## src/rtl/wide_uart_tx.sv

```systemverilog
// wide_uart_tx: sends a WIDTH-byte word as back-to-back UART frames, least-significant byte first.
// Define WIDE_UART_TX_PARITY_EN to add an even-parity bit after each frame's data bits.
module wide_uart_tx #(
    parameter int CLKS_PER_BIT = 104,
    parameter int WIDTH        = 6
) (
    input  logic               masterClock,
    input  logic               reset,
    input  logic [8*WIDTH-1:0] outputData,
    input  logic               transmit,
    output logic               tx,
    output logic               transmitting,
    output logic               done
);
    localparam int CW = (CLKS_PER_BIT > 1) ? $clog2(CLKS_PER_BIT) : 1;
    localparam int BW = (WIDTH > 1) ? $clog2(WIDTH) : 1;
    localparam logic [CW-1:0] LAST_CLK  = CW'(CLKS_PER_BIT - 1);
    localparam logic [BW-1:0] LAST_BYTE = BW'(WIDTH - 1);

`ifdef WIDE_UART_TX_PARITY_EN
    typedef enum logic [2:0] {IDLE, START, DATA, PARITY, STOP} state_t;
`else
    typedef enum logic [2:0] {IDLE, START, DATA, STOP} state_t;
`endif

    state_t             state;
    logic [CW-1:0]      baudCnt;
    logic [2:0]         bitIdx;
    logic [BW-1:0]      byteIdx;
    logic [8*WIDTH-1:0] shiftReg;
    logic               bitEnd;
`ifdef WIDE_UART_TX_PARITY_EN
    logic               parityBit;
`endif

    assign bitEnd = (baudCnt == LAST_CLK);

    always_ff @(posedge masterClock or posedge reset) begin
        if (reset) begin
            state        <= IDLE;
            baudCnt      <= '0;
            bitIdx       <= '0;
            byteIdx      <= '0;
            shiftReg     <= '0;
            tx           <= 1'b1;
            transmitting <= 1'b0;
            done         <= 1'b0;
`ifdef WIDE_UART_TX_PARITY_EN
            parityBit    <= 1'b0;
`endif
        end else begin
            done <= 1'b0;
            if (state == IDLE || bitEnd)
                baudCnt <= '0;
            else
                baudCnt <= baudCnt + CW'(1);

            unique case (state)
                IDLE: begin
                    if (transmit) begin
                        shiftReg     <= outputData;
                        byteIdx      <= '0;
                        bitIdx       <= '0;
                        state        <= START;
                        tx           <= 1'b0;
                        transmitting <= 1'b1;
                    end
                end
                START: begin
                    if (bitEnd) begin
                        state  <= DATA;
                        bitIdx <= '0;
                        tx     <= shiftReg[0];
`ifdef WIDE_UART_TX_PARITY_EN
                        parityBit <= shiftReg[0];
`endif
                    end
                end
                DATA: begin
                    // Shifting one bit per data bit leaves the next byte in [7:0] after eight.
                    if (bitEnd) begin
                        shiftReg <= shiftReg >> 1;
                        if (bitIdx == 3'd7) begin
`ifdef WIDE_UART_TX_PARITY_EN
                            state <= PARITY;
                            tx    <= parityBit;
`else
                            state <= STOP;
                            tx    <= 1'b1;
`endif
                        end else begin
                            bitIdx <= bitIdx + 3'd1;
                            tx     <= shiftReg[1];
`ifdef WIDE_UART_TX_PARITY_EN
                            parityBit <= parityBit ^ shiftReg[1];
`endif
                        end
                    end
                end
`ifdef WIDE_UART_TX_PARITY_EN
                PARITY: begin
                    if (bitEnd) begin
                        state <= STOP;
                        tx    <= 1'b1;
                    end
                end
`endif
                STOP: begin
                    if (bitEnd) begin
                        if (byteIdx != LAST_BYTE) begin
                            byteIdx <= byteIdx + BW'(1);
                            state   <= START;
                            tx      <= 1'b0;
                        end else begin
                            state        <= IDLE;
                            transmitting <= 1'b0;
                            done         <= 1'b1;
                        end
                    end
                end
                default: state <= IDLE;
            endcase
        end
    end
endmodule

```

## config.mk

```make
export PLATFORM = ihp-sg13g2
export DESIGN_NAME = wide_uart_tx
export DESIGN_NICKNAME = d
export VERILOG_FILES = /design/src/rtl/wide_uart_tx.sv
export SDC_FILE = /design/constraint.sdc
export NUM_CORES = 1
export LEC_CHECK = 0
export BUFFER_PORTS_ARGS = -buffer_cell sg13g2_buf_4
export CAP_MARGIN = 40
export CORE_MARGIN = 20
export CORE_UTILIZATION = 31
export CTS_CLUSTER_SIZE = 5
export DETAILED_ROUTE_END_ITERATION = 16
export GPL_ROUTABILITY_DRIVEN = 0
export HOLD_SLACK_MARGIN = 0.06
export MAX_ROUTING_LAYER = Metal4
export PLACE_DENSITY = 0.52
export SLEW_MARGIN = 20
export SYNTH_ARGS = -nofsm -noshare
export SYNTH_HDL_FRONTEND = slang
export SYNTH_SLANG_ARGS = --single-unit
```

## constraint.sdc

```tcl
create_clock -name masterClock -period 3.26 [get_ports masterClock]
set_input_delay 0.652 -clock masterClock [delete_from_list [all_inputs] [get_ports masterClock]]
set_output_delay 0.652 -clock masterClock [all_outputs]
set_load 0.005 [all_outputs]
```

# Word level (Yosys, flattened, before mapping)
# Cells that the tools add are included.
classes:
  add_sub_neg: 3
  n_mux: 33
  n_reduce_logical: 12
  eq_ne: 14
ops:
  columns: ["operator", "count"]
  rows:
  - ["$mux W48", 2]
  - ["$pmux W48 S2", 1]
  - ["$mux W3", 11]
  - ["$ne A2 B2 Y1 const B", 8]
  - ["$mux W1", 13]
  - ["$pmux W3 S4", 1]
  - ["$reduce_and A5 Y1", 2]
  - ["$pmux W3 S3", 1]
  - ["$reduce_and A4 Y1", 2]
  - ["$add A7 B1 Y7 const B", 1]
  - ["$eq A7 B7 Y1 const B", 1]
  - ["$mux W7", 1]
  - ["$add A3 B1 Y3 const B", 2]
  - ["$eq A3 B2 Y1 const B", 2]
  - ["$pmux W3 S2", 1]
  - ["$reduce_and A6 Y1", 1]
  - ["$pmux W1 S4", 1]
  - ["$reduce_bool A2 Y1", 2]
  - ["$reduce_bool A4 Y1", 1]
  - ["$eq A3 B1 Y1 const B", 1]
  - ["$eq A3 B3 Y1 const B", 1]
  - ["$logic_not A3 Y1", 1]
  - ["$ne A3 B3 Y1 const B", 1]
  - ["$reduce_and A3 Y1", 1]
  - ["other kinds (3)", 3]
word_totals:
  reg_bits: 67
  input_bits: 51

# Depth between registers and ports, before layout
# Gate-level depths: netlist (run 1).
logic_depth:
  word_depth: 4
  ltp_mapped: 7

# Least setup slack after synthesis (run 1)
# OpenSTA, ideal clock, no wires.
synth_timing:
  kind: "input-to-reg"
  startpoint: "input transmit"
  endpoint: "register shiftReg[21]"
  setup_ns: 0.133
  path_stages: 5
  path_slack_ns: 1.923
  required_ns: 3.127
  path_buffers: 2
  t_arrival_ns: 1.204
  path_cell_list: "nand2b_1 > nor2_1 > buf_2 > buf_2 > a221oi_1"
synth_via:
  elab_chain_len: 2
synth_lines:
  columns: ["element", "line", "text"]
  rows:
  - ["start: declaration", "10", "input logic transmit,"]
  - ["$ne A2 B2 Y1 (no line)", null, null]
  - ["$reduce_and A3 Y1 (no line)", null, null]
  - ["end signal: assignment", "61", "shiftReg <= outputData;"]
  - ["end signal: assignment", "82", "shiftReg <= shiftReg >> 1;"]
  - ["end: declaration", "30", "logic [8*WIDTH-1:0] shiftReg;"]
# No other way between the ends.
# A chain may end at the register's enable or synchronous reset.

# Worst setup path after layout (run 1)
layout_timing:
  startpoint: "register state[1]"
  endpoint: "register shiftReg[19]"
layout_via:
  elab_chain_len: 3
  elab_cells_between_ends: 7
  classes_between: "eq/ne: 3; mux: 1; reduce/logical: 3"
layout_lines:
  columns: ["element", "line", "text"]
  rows:
  - ["start: declaration", "26", "state_t state;"]
  - ["start signal: assignment", "40", "state <= IDLE;"]
  - ["start signal: assignment", "64", "state <= START;"]
  - ["start signal: assignment", "71", "state <= DATA;"]
  - ["$eq A3 B2 Y1 or $logic_not A3 Y1 (tied branches)", "58", "unique case (state)"]
  - ["$ne A2 B2 Y1 (no line) or $reduce_bool A2 Y1 (tied branches)", null, null]
  - ["$reduce_and A3 Y1 (no line)", null, null]
# Several ways; a longest one is shown, not always the timed one.

==> results of run 1 <==
[metal layers]
metal / part of all wire (%) / track usage (%) / wire length (um) / vias to the layer above
Metal2: 53 / 12.0 / 5990 / 1235
Metal3: 46 / 8.43 / 5230 / 16
Metal4: 0.53 / 0 / 60 / 0
Metal5: 0 / - / 0 / -
Metal1: - / - / - / 1469
[power breakdown]
group	total, W	switching (W)	internal (W)
Clock	0.000627	0.000245	0.000382
Sequential	0.00107	0.00000903	0.00106
Combinational	0.0000727	0.0000296	0.0000430
Total	0.00177	0.000283	0.00149
[stage by stage]
step / worst slack [ns] / hold slack, ns / util, % / power (W) / area, um^2
floorplan: 1.25 / 0.276 / - / 0.00111 / 5910
global placement: 1.35 / 0.288 / 37.0 / 0.00115 / 6740
detailed placement: 1.31 / 0.291 / 37.0 / 0.00116 / 6740
CTS: 1.45 / 0.301 / 39.6 / 0.00178 / 7210
global route: 1.30 / 0.317 / 39.6 / 0.00183 / 7210
finish: 1.45 / 0.298 / 39.6 / 0.00177 / 7210
[registers in the layout, summed over array words and instances (netlist names)]
| name | cells |
|---|---|
| bitIdx | 3 |
| tx | 1 |
| baudCnt | 7 |
| shiftReg | 48 |
| state | 2 |
| done | 1 |
| transmitting | 1 |
| byteIdx | 3 |
[cells in the mapped netlist]
cell / n
a21o_1: 1
a21oi_1: 7
a221oi_1: 49
a22oi_1: 4
and2_1: 5
and3_1: 3
buf_1: 8
buf_2: 6
buf_4: 5
dfrbpq_1: 66
inv_1: 102
mux2_1: 3
nand2_1: 8
nand2b_1: 8
nand3_1: 7
nand3b_1: 1
nand4_1: 8
nor2_1: 58
nor2_2: 1
nor2b_1: 2
nor2b_2: 1
nor3_1: 3
nor4_1: 2
o21ai_1: 10
xnor2_1: 3
xor2_1: 2
[layout make-up]
cell class / instances / area, um^2
fillers: 1165 / 11000
flip-flops and latches: 66 / 3230
multi-input cells: 186 / 1940
repair buffers: 87 / 1020
inverters: 102 / 555
clock buffers: 17 / 392
clock inverters: 14 / 76.2
[path summary, 6_finish.rpt]
path                              startpoint           end  cells after the start
worst max-delay path                state[1]  shiftReg[19]                      9
worst min-delay path            shiftReg[27]  shiftReg[27]                      2
worst max register to register      state[1]  shiftReg[19]                      9
worst min register to register  shiftReg[27]  shiftReg[27]                      2
max in group asynchronous              reset            tx                      5
min in group asynchronous              reset  shiftReg[17]                      2
[worst max-delay path, delay by kind of cell (launching register included)]
family	cells	cell delay, ns
buffers and inverters	5	0.89
and+or+nand+nor	3	0.47
DFF	1	0.26
AOI/OAI and AO/OA	1	0.06
[cell families after synthesis]
group / Yosys count / share of synthesized area, %
buffers and inverters: 121 / 12.5
XOR/XNOR: 5 / 1.23
multiplexers: 3 / 0.921
AO/OA/AOI/OAI: 71 / 15.6
AND/OR/NAND/NOR: 107 / 15.0
flip-flops: 66 / 54.7
[placed cells by master, fill, tap and decap left out, drive strengths merged, types with 4 or more instances in the layout]
cell type    n
o21ai       10
nand3        7
buf        104
a22oi        4
dfrbpq      66
and2         5
nand2        8
a221oi      49
nand2b       8
nor2        59
nand4        8
a21oi        7
inv        116
==> impl_metrics.toml, run 1 <==
[worst_setup_path]
cp_common_cell = "buf_1"
slowest_delay_ns = 0.26
crit_slowest_cell = "dfrbpq_1"
required_ns = 3.45
worstSetupEndpointType = "register"
arrival_ns = 2.00
worstSetupPathType = "register to register"
worst-path-max-fanout = 8
crit_path_start_kind = "register"
r2r_slack_ns = 1.45
crit_path_cell_trace = "nor2b_2 -> nand4_1 -> buf_1 -> buf_1 -> buf_1 -> buf_1 -> buf_1 -> nor2_1 -> a221oi_1"

[clocking]
cts_buffers = 17
ctsResizeCount = 0
clk-insertion-delay-late_ns = 0.33
cts_root_buffer = "buf_4"
cts.path.max_buffers = 2
clk_pin_slew_worst_paths_ns = 0.03
cts_tree = "done"
postCtsSetupBuffers = 0
cts.sink_count = 66
cts_hold_buf = 0
cts_max_level = 4

[yosys]
yosysTopAreaCell = "dfrbpq_1"
yosys.cell_types.count = 26
yosys_warnings = 1
synth_nets = 424
synth.area.top_cells = "dfrbpq_1 (55%), a221oi_1 (12%), inv_1 (9.4%)"
avgSynthCellArea_um2 = 15.8
yosysTopAreaCellShare_pct = 54.7
synth_area_mm2 = 0.00591
ys_seq_elements = 66
seq_area_frac_synth_pct = 54.7
syn-instance-count = 373

[drt]
routed_wl_um = 11300
vias = 2720
drc = 0
post_drt_via_cell_ratio = 5.76
routedWlPerCell_um = 23.9
antenna_violating_nets_post_route = 0
drt_first_pass_iters = 5
drt-initial-drc-count = 78

[cells_and_area]
syn_to_final_growth_pct = 22.0
nNetsFinal = 511
finalNonFillerCells = 472
drive_gt1_share_pct = 15.3
antenna_cells = 0

[timing]
clock.fmax_mhz = 553
maxSlewHeadroom_pct = 85.9
rsz0062_at_grt = "false"
fin_crit_ns = 1.81
slew_violations = 0
drv_fanout = 1
setup_viol = 0
worst_pin_slew_ns = 0.353
fin_crit_sh_pct = 55.5
fin_skew_ns = 0.00224
hold_viol = 0
tns_ns = 0

[power_and_ir_drop]
leakagePower_nw = 727
vdd_drop_max_uv = 5070
p_per_area_mw_per_mm2 = 246

[min_path]
hold_path_class = "register to register"

[run]
max_cap_viol_count = 0

[floorplanning]
die_w_um = 178
rows = 35
start_util_pct = 32.4
die_h_um = 178
io_pins = 54
nWellTaps = 0
dieArea_mm2 = 0.0317
coreArea_mm2 = 0.0182

[global_route]
antenna_found_initial = 0
grt_pass1_vias = 2989
grt_max_degree = 17
grt_usage_pct = 6.97
grt_pass1_wl_um = 18100
overflow = 0

[placed_design]
portBuffers = 53
dp_cells = 441
dpl.hpwl_um = 8530

[run_status]
status = "complete, but fails checks"
violations = "fanout limit"
(Power assumes the default switching activity.)
==> run 2, diff against run 1 <==
- ABC_AREA: unset -> 1
- PLACE_DENSITY: 0.52 -> 0.54
- clock period: 3.26 -> 1.5 ns (I/O delays scaled with it)
==> run 2 against run 1 <==
Net effect: the run still ends with fanout limit unresolved; power rose to 4.3 times the previous value; critical path type unchanged; core utilization is 1.3 points higher; first-iteration DRC count shrank 13%.
==> impl_metrics.toml, run 2 <==
[global_route]
grt_pass1_wl_um = 17700
grt_pass1_vias = 3003
grt_max_degree = 17
antenna_found_initial = 0
overflow = 0
grt_usage_pct = 6.58

[power_and_ir_drop]
p_per_area_mw_per_mm2 = 976
leakagePower_nw = 752
vdd_drop_max_uv = 9840

[worst_setup_path]
worstSetupEndpointType = "register"
worst-path-max-fanout = 7
arrival_ns = 1.37
crit_path_start_kind = "register"
required_ns = 1.66
worstSetupPathType = "register to register"

[cells_and_area]
antenna_cells = 0
multiInputGateArea_mm2 = 0.00238
fill_cells = 1251
final_cell_mix = "dfrbpq_1 (66), nor2_1 (61), nand2_1 (57), buf_4 (54), o21ai_1 (53)"
top_register = "shiftReg"
nNetsFinal = 558
final_common_cell = "dfrbpq_1"
top_regs = "shiftReg x48, baudCnt x7"
regArea_mm2 = 0.00323
largest_reg_flops = 48
syn_to_final_growth_pct = 25.9
drive_gt1_share_pct = 17.7

[timing]
rsz0062_at_grt = "false"
fin_skew_ns = 0.00479
drv_fanout = 1
setup_viol = 0
tns_ns = 0
fin_crit_sh_pct = 80.7
clock.fmax_mhz = 826
slew_violations = 0
worst_pin_slew_ns = 0.234
maxSlewHeadroom_pct = 90.7
whs_ns = 0.202
fin_crit_ns = 1.21
hold_viol = 0

[clocking]
cts_hold_buf = 0
cts.sink_count = 66
cts_root_buffer = "buf_8"
ctsResizeCount = 0
cts_max_level = 4
cts.path.max_buffers = 2
postCtsSetupBuffers = 0
clk-insertion-delay-late_ns = 0.29
cts_tree = "done"
cts_buffers = 17
clk_pin_slew_worst_paths_ns = 0.03

[floorplanning]
rows = 36
die_h_um = 182
die_w_um = 182
nWellTaps = 0
io_pins = 54
dieArea_mm2 = 0.0330
start_util_pct = 32.4
coreArea_mm2 = 0.0192

[yosys]
synth_area_mm2 = 0.00623
yosys-top-cells-count = "dfrbpq_1 (66), nor2_1 (61), nand2_1 (57)"
yosysTopAreaCellShare_pct = 51.9
yosysTopAreaCell = "dfrbpq_1"
yosys_most_used_dff = "dfrbpq_1"
synth_nets = 461
yosys_warnings = 1
syn-instance-count = 410
ys_seq_elements = 66
synth.most_common_cell = "dfrbpq_1"
seq_area_frac_synth_pct = 51.9
synth.area.top_cells = "dfrbpq_1 (52%), o21ai_1 (7.7%), nor2_1 (7.1%)"
avgSynthCellArea_um2 = 15.2
yosys.cell_types.count = 23

[drt]
antenna_violating_nets_post_route = 0
vias = 2788
routed_wl_um = 11000
post_drt_via_cell_ratio = 5.37
drt_first_pass_iters = 4
drc = 0
routedWlPerCell_um = 21.1
drt-initial-drc-count = 68

[min_path]
hold_path_class = "input port to register"

[run_status]
violations = "fanout limit"
status = "complete, but fails checks"

[run]
max_cap_viol_count = 0

[placed_design]
portBuffers = 53
dpl.hpwl_um = 8520
## run 2: cell types whose count changed after synthesis, sizes merged, moves of 4 or more
cell / before / now
inv: 102 / 40
nand2: 8 / 62
a221oi: 49 / 0
o21ai: 10 / 53
a21oi: 7 / 47
nand2b: 8 / 25
nor3: 3 / 9
and2: 5 / 0
nand3: 7 / 12
a22oi: 4 / 0
buf: 19 / 23
## run 2: report_power, final
group | total (W) | switching, W | internal, W
clock | 0.00228 | 0.000659 | 0.00162
sequential | 0.00359 | 0.000233 | 0.00336
combinational | 0.00177 | 0.00101 | 0.000761
## run 2: logic make-up after synthesis
| family | synth area share (%) |
|---|---|
| AOI/OAI and AO/OA | 14.6 |
| xor gates and xnor gates | 0.233 |
| buffers and inverters | 9.82 |
| DFF | 51.9 |
| muxes | 0.291 |
| and+or+nand+nor | 23.2 |
## run 2: layout make-up
cell class	instances	share of cell area, %
repair buffers	101	15.0
clock inverters	14	0.972
inverters	40	2.85
clock buffers	17	9.56
flip-flops and latches	66	41.2
multi-input cells	281	30.4
## run 2: metal layers
layer | vias up | GRT usage (%) | wire, um
Metal2 | 1181 | 11.3 | 5730
Metal5 | - | - | 0
Metal1 | 1596 | - | -
Metal3 | 11 | 8.00 | 5170
Metal4 | 0 | 0 | 66
## run 2: worst paths after layout
path	from	end	slack, ns	cells past startpoint
worst max-delay path	state[1]	shiftReg[39]	0.29	8
worst min register to register	baudCnt[0]	baudCnt[0]	0.28	1
max in group asynchronous	reset	shiftReg[35]	0.81	4
worst max register to register	state[1]	shiftReg[39]	0.29	8
worst min-delay path	transmit	transmitting	0.20	3
min in group asynchronous	reset	shiftReg[29]	0.24	2
## run 2: per-stage QoR
| step | utilization (%) | cell area, um^2 | power, W | instances | setup WS, ns |
|---|---|---|---|---|---|
| floorplan | - | 6230 | 0.00504 | 410 | 0.421 |
| global placement | 36.5 | 7010 | 0.00535 | 488 | 0.346 |
| detailed placement | 36.5 | 7010 | 0.00540 | 488 | 0.301 |
| CTS | 40.8 | 7840 | 0.00773 | 519 | 0.291 |
| global route | 40.8 | 7840 | 0.00809 | 519 | 0.164 |
| finish | 40.8 | 7840 | 0.00765 | 519 | 0.290 |
## run 2: worst max-delay path, stage by stage (launching register included)
cell and delay [ns]:
dfrbpq_1 0.23, inv_2 0.05, nor2_2 0.10, buf_1 0.17, buf_1 0.16, buf_1 0.17, nand2b_1 0.08, o21ai_1 0.05
a21oi_1 0.08
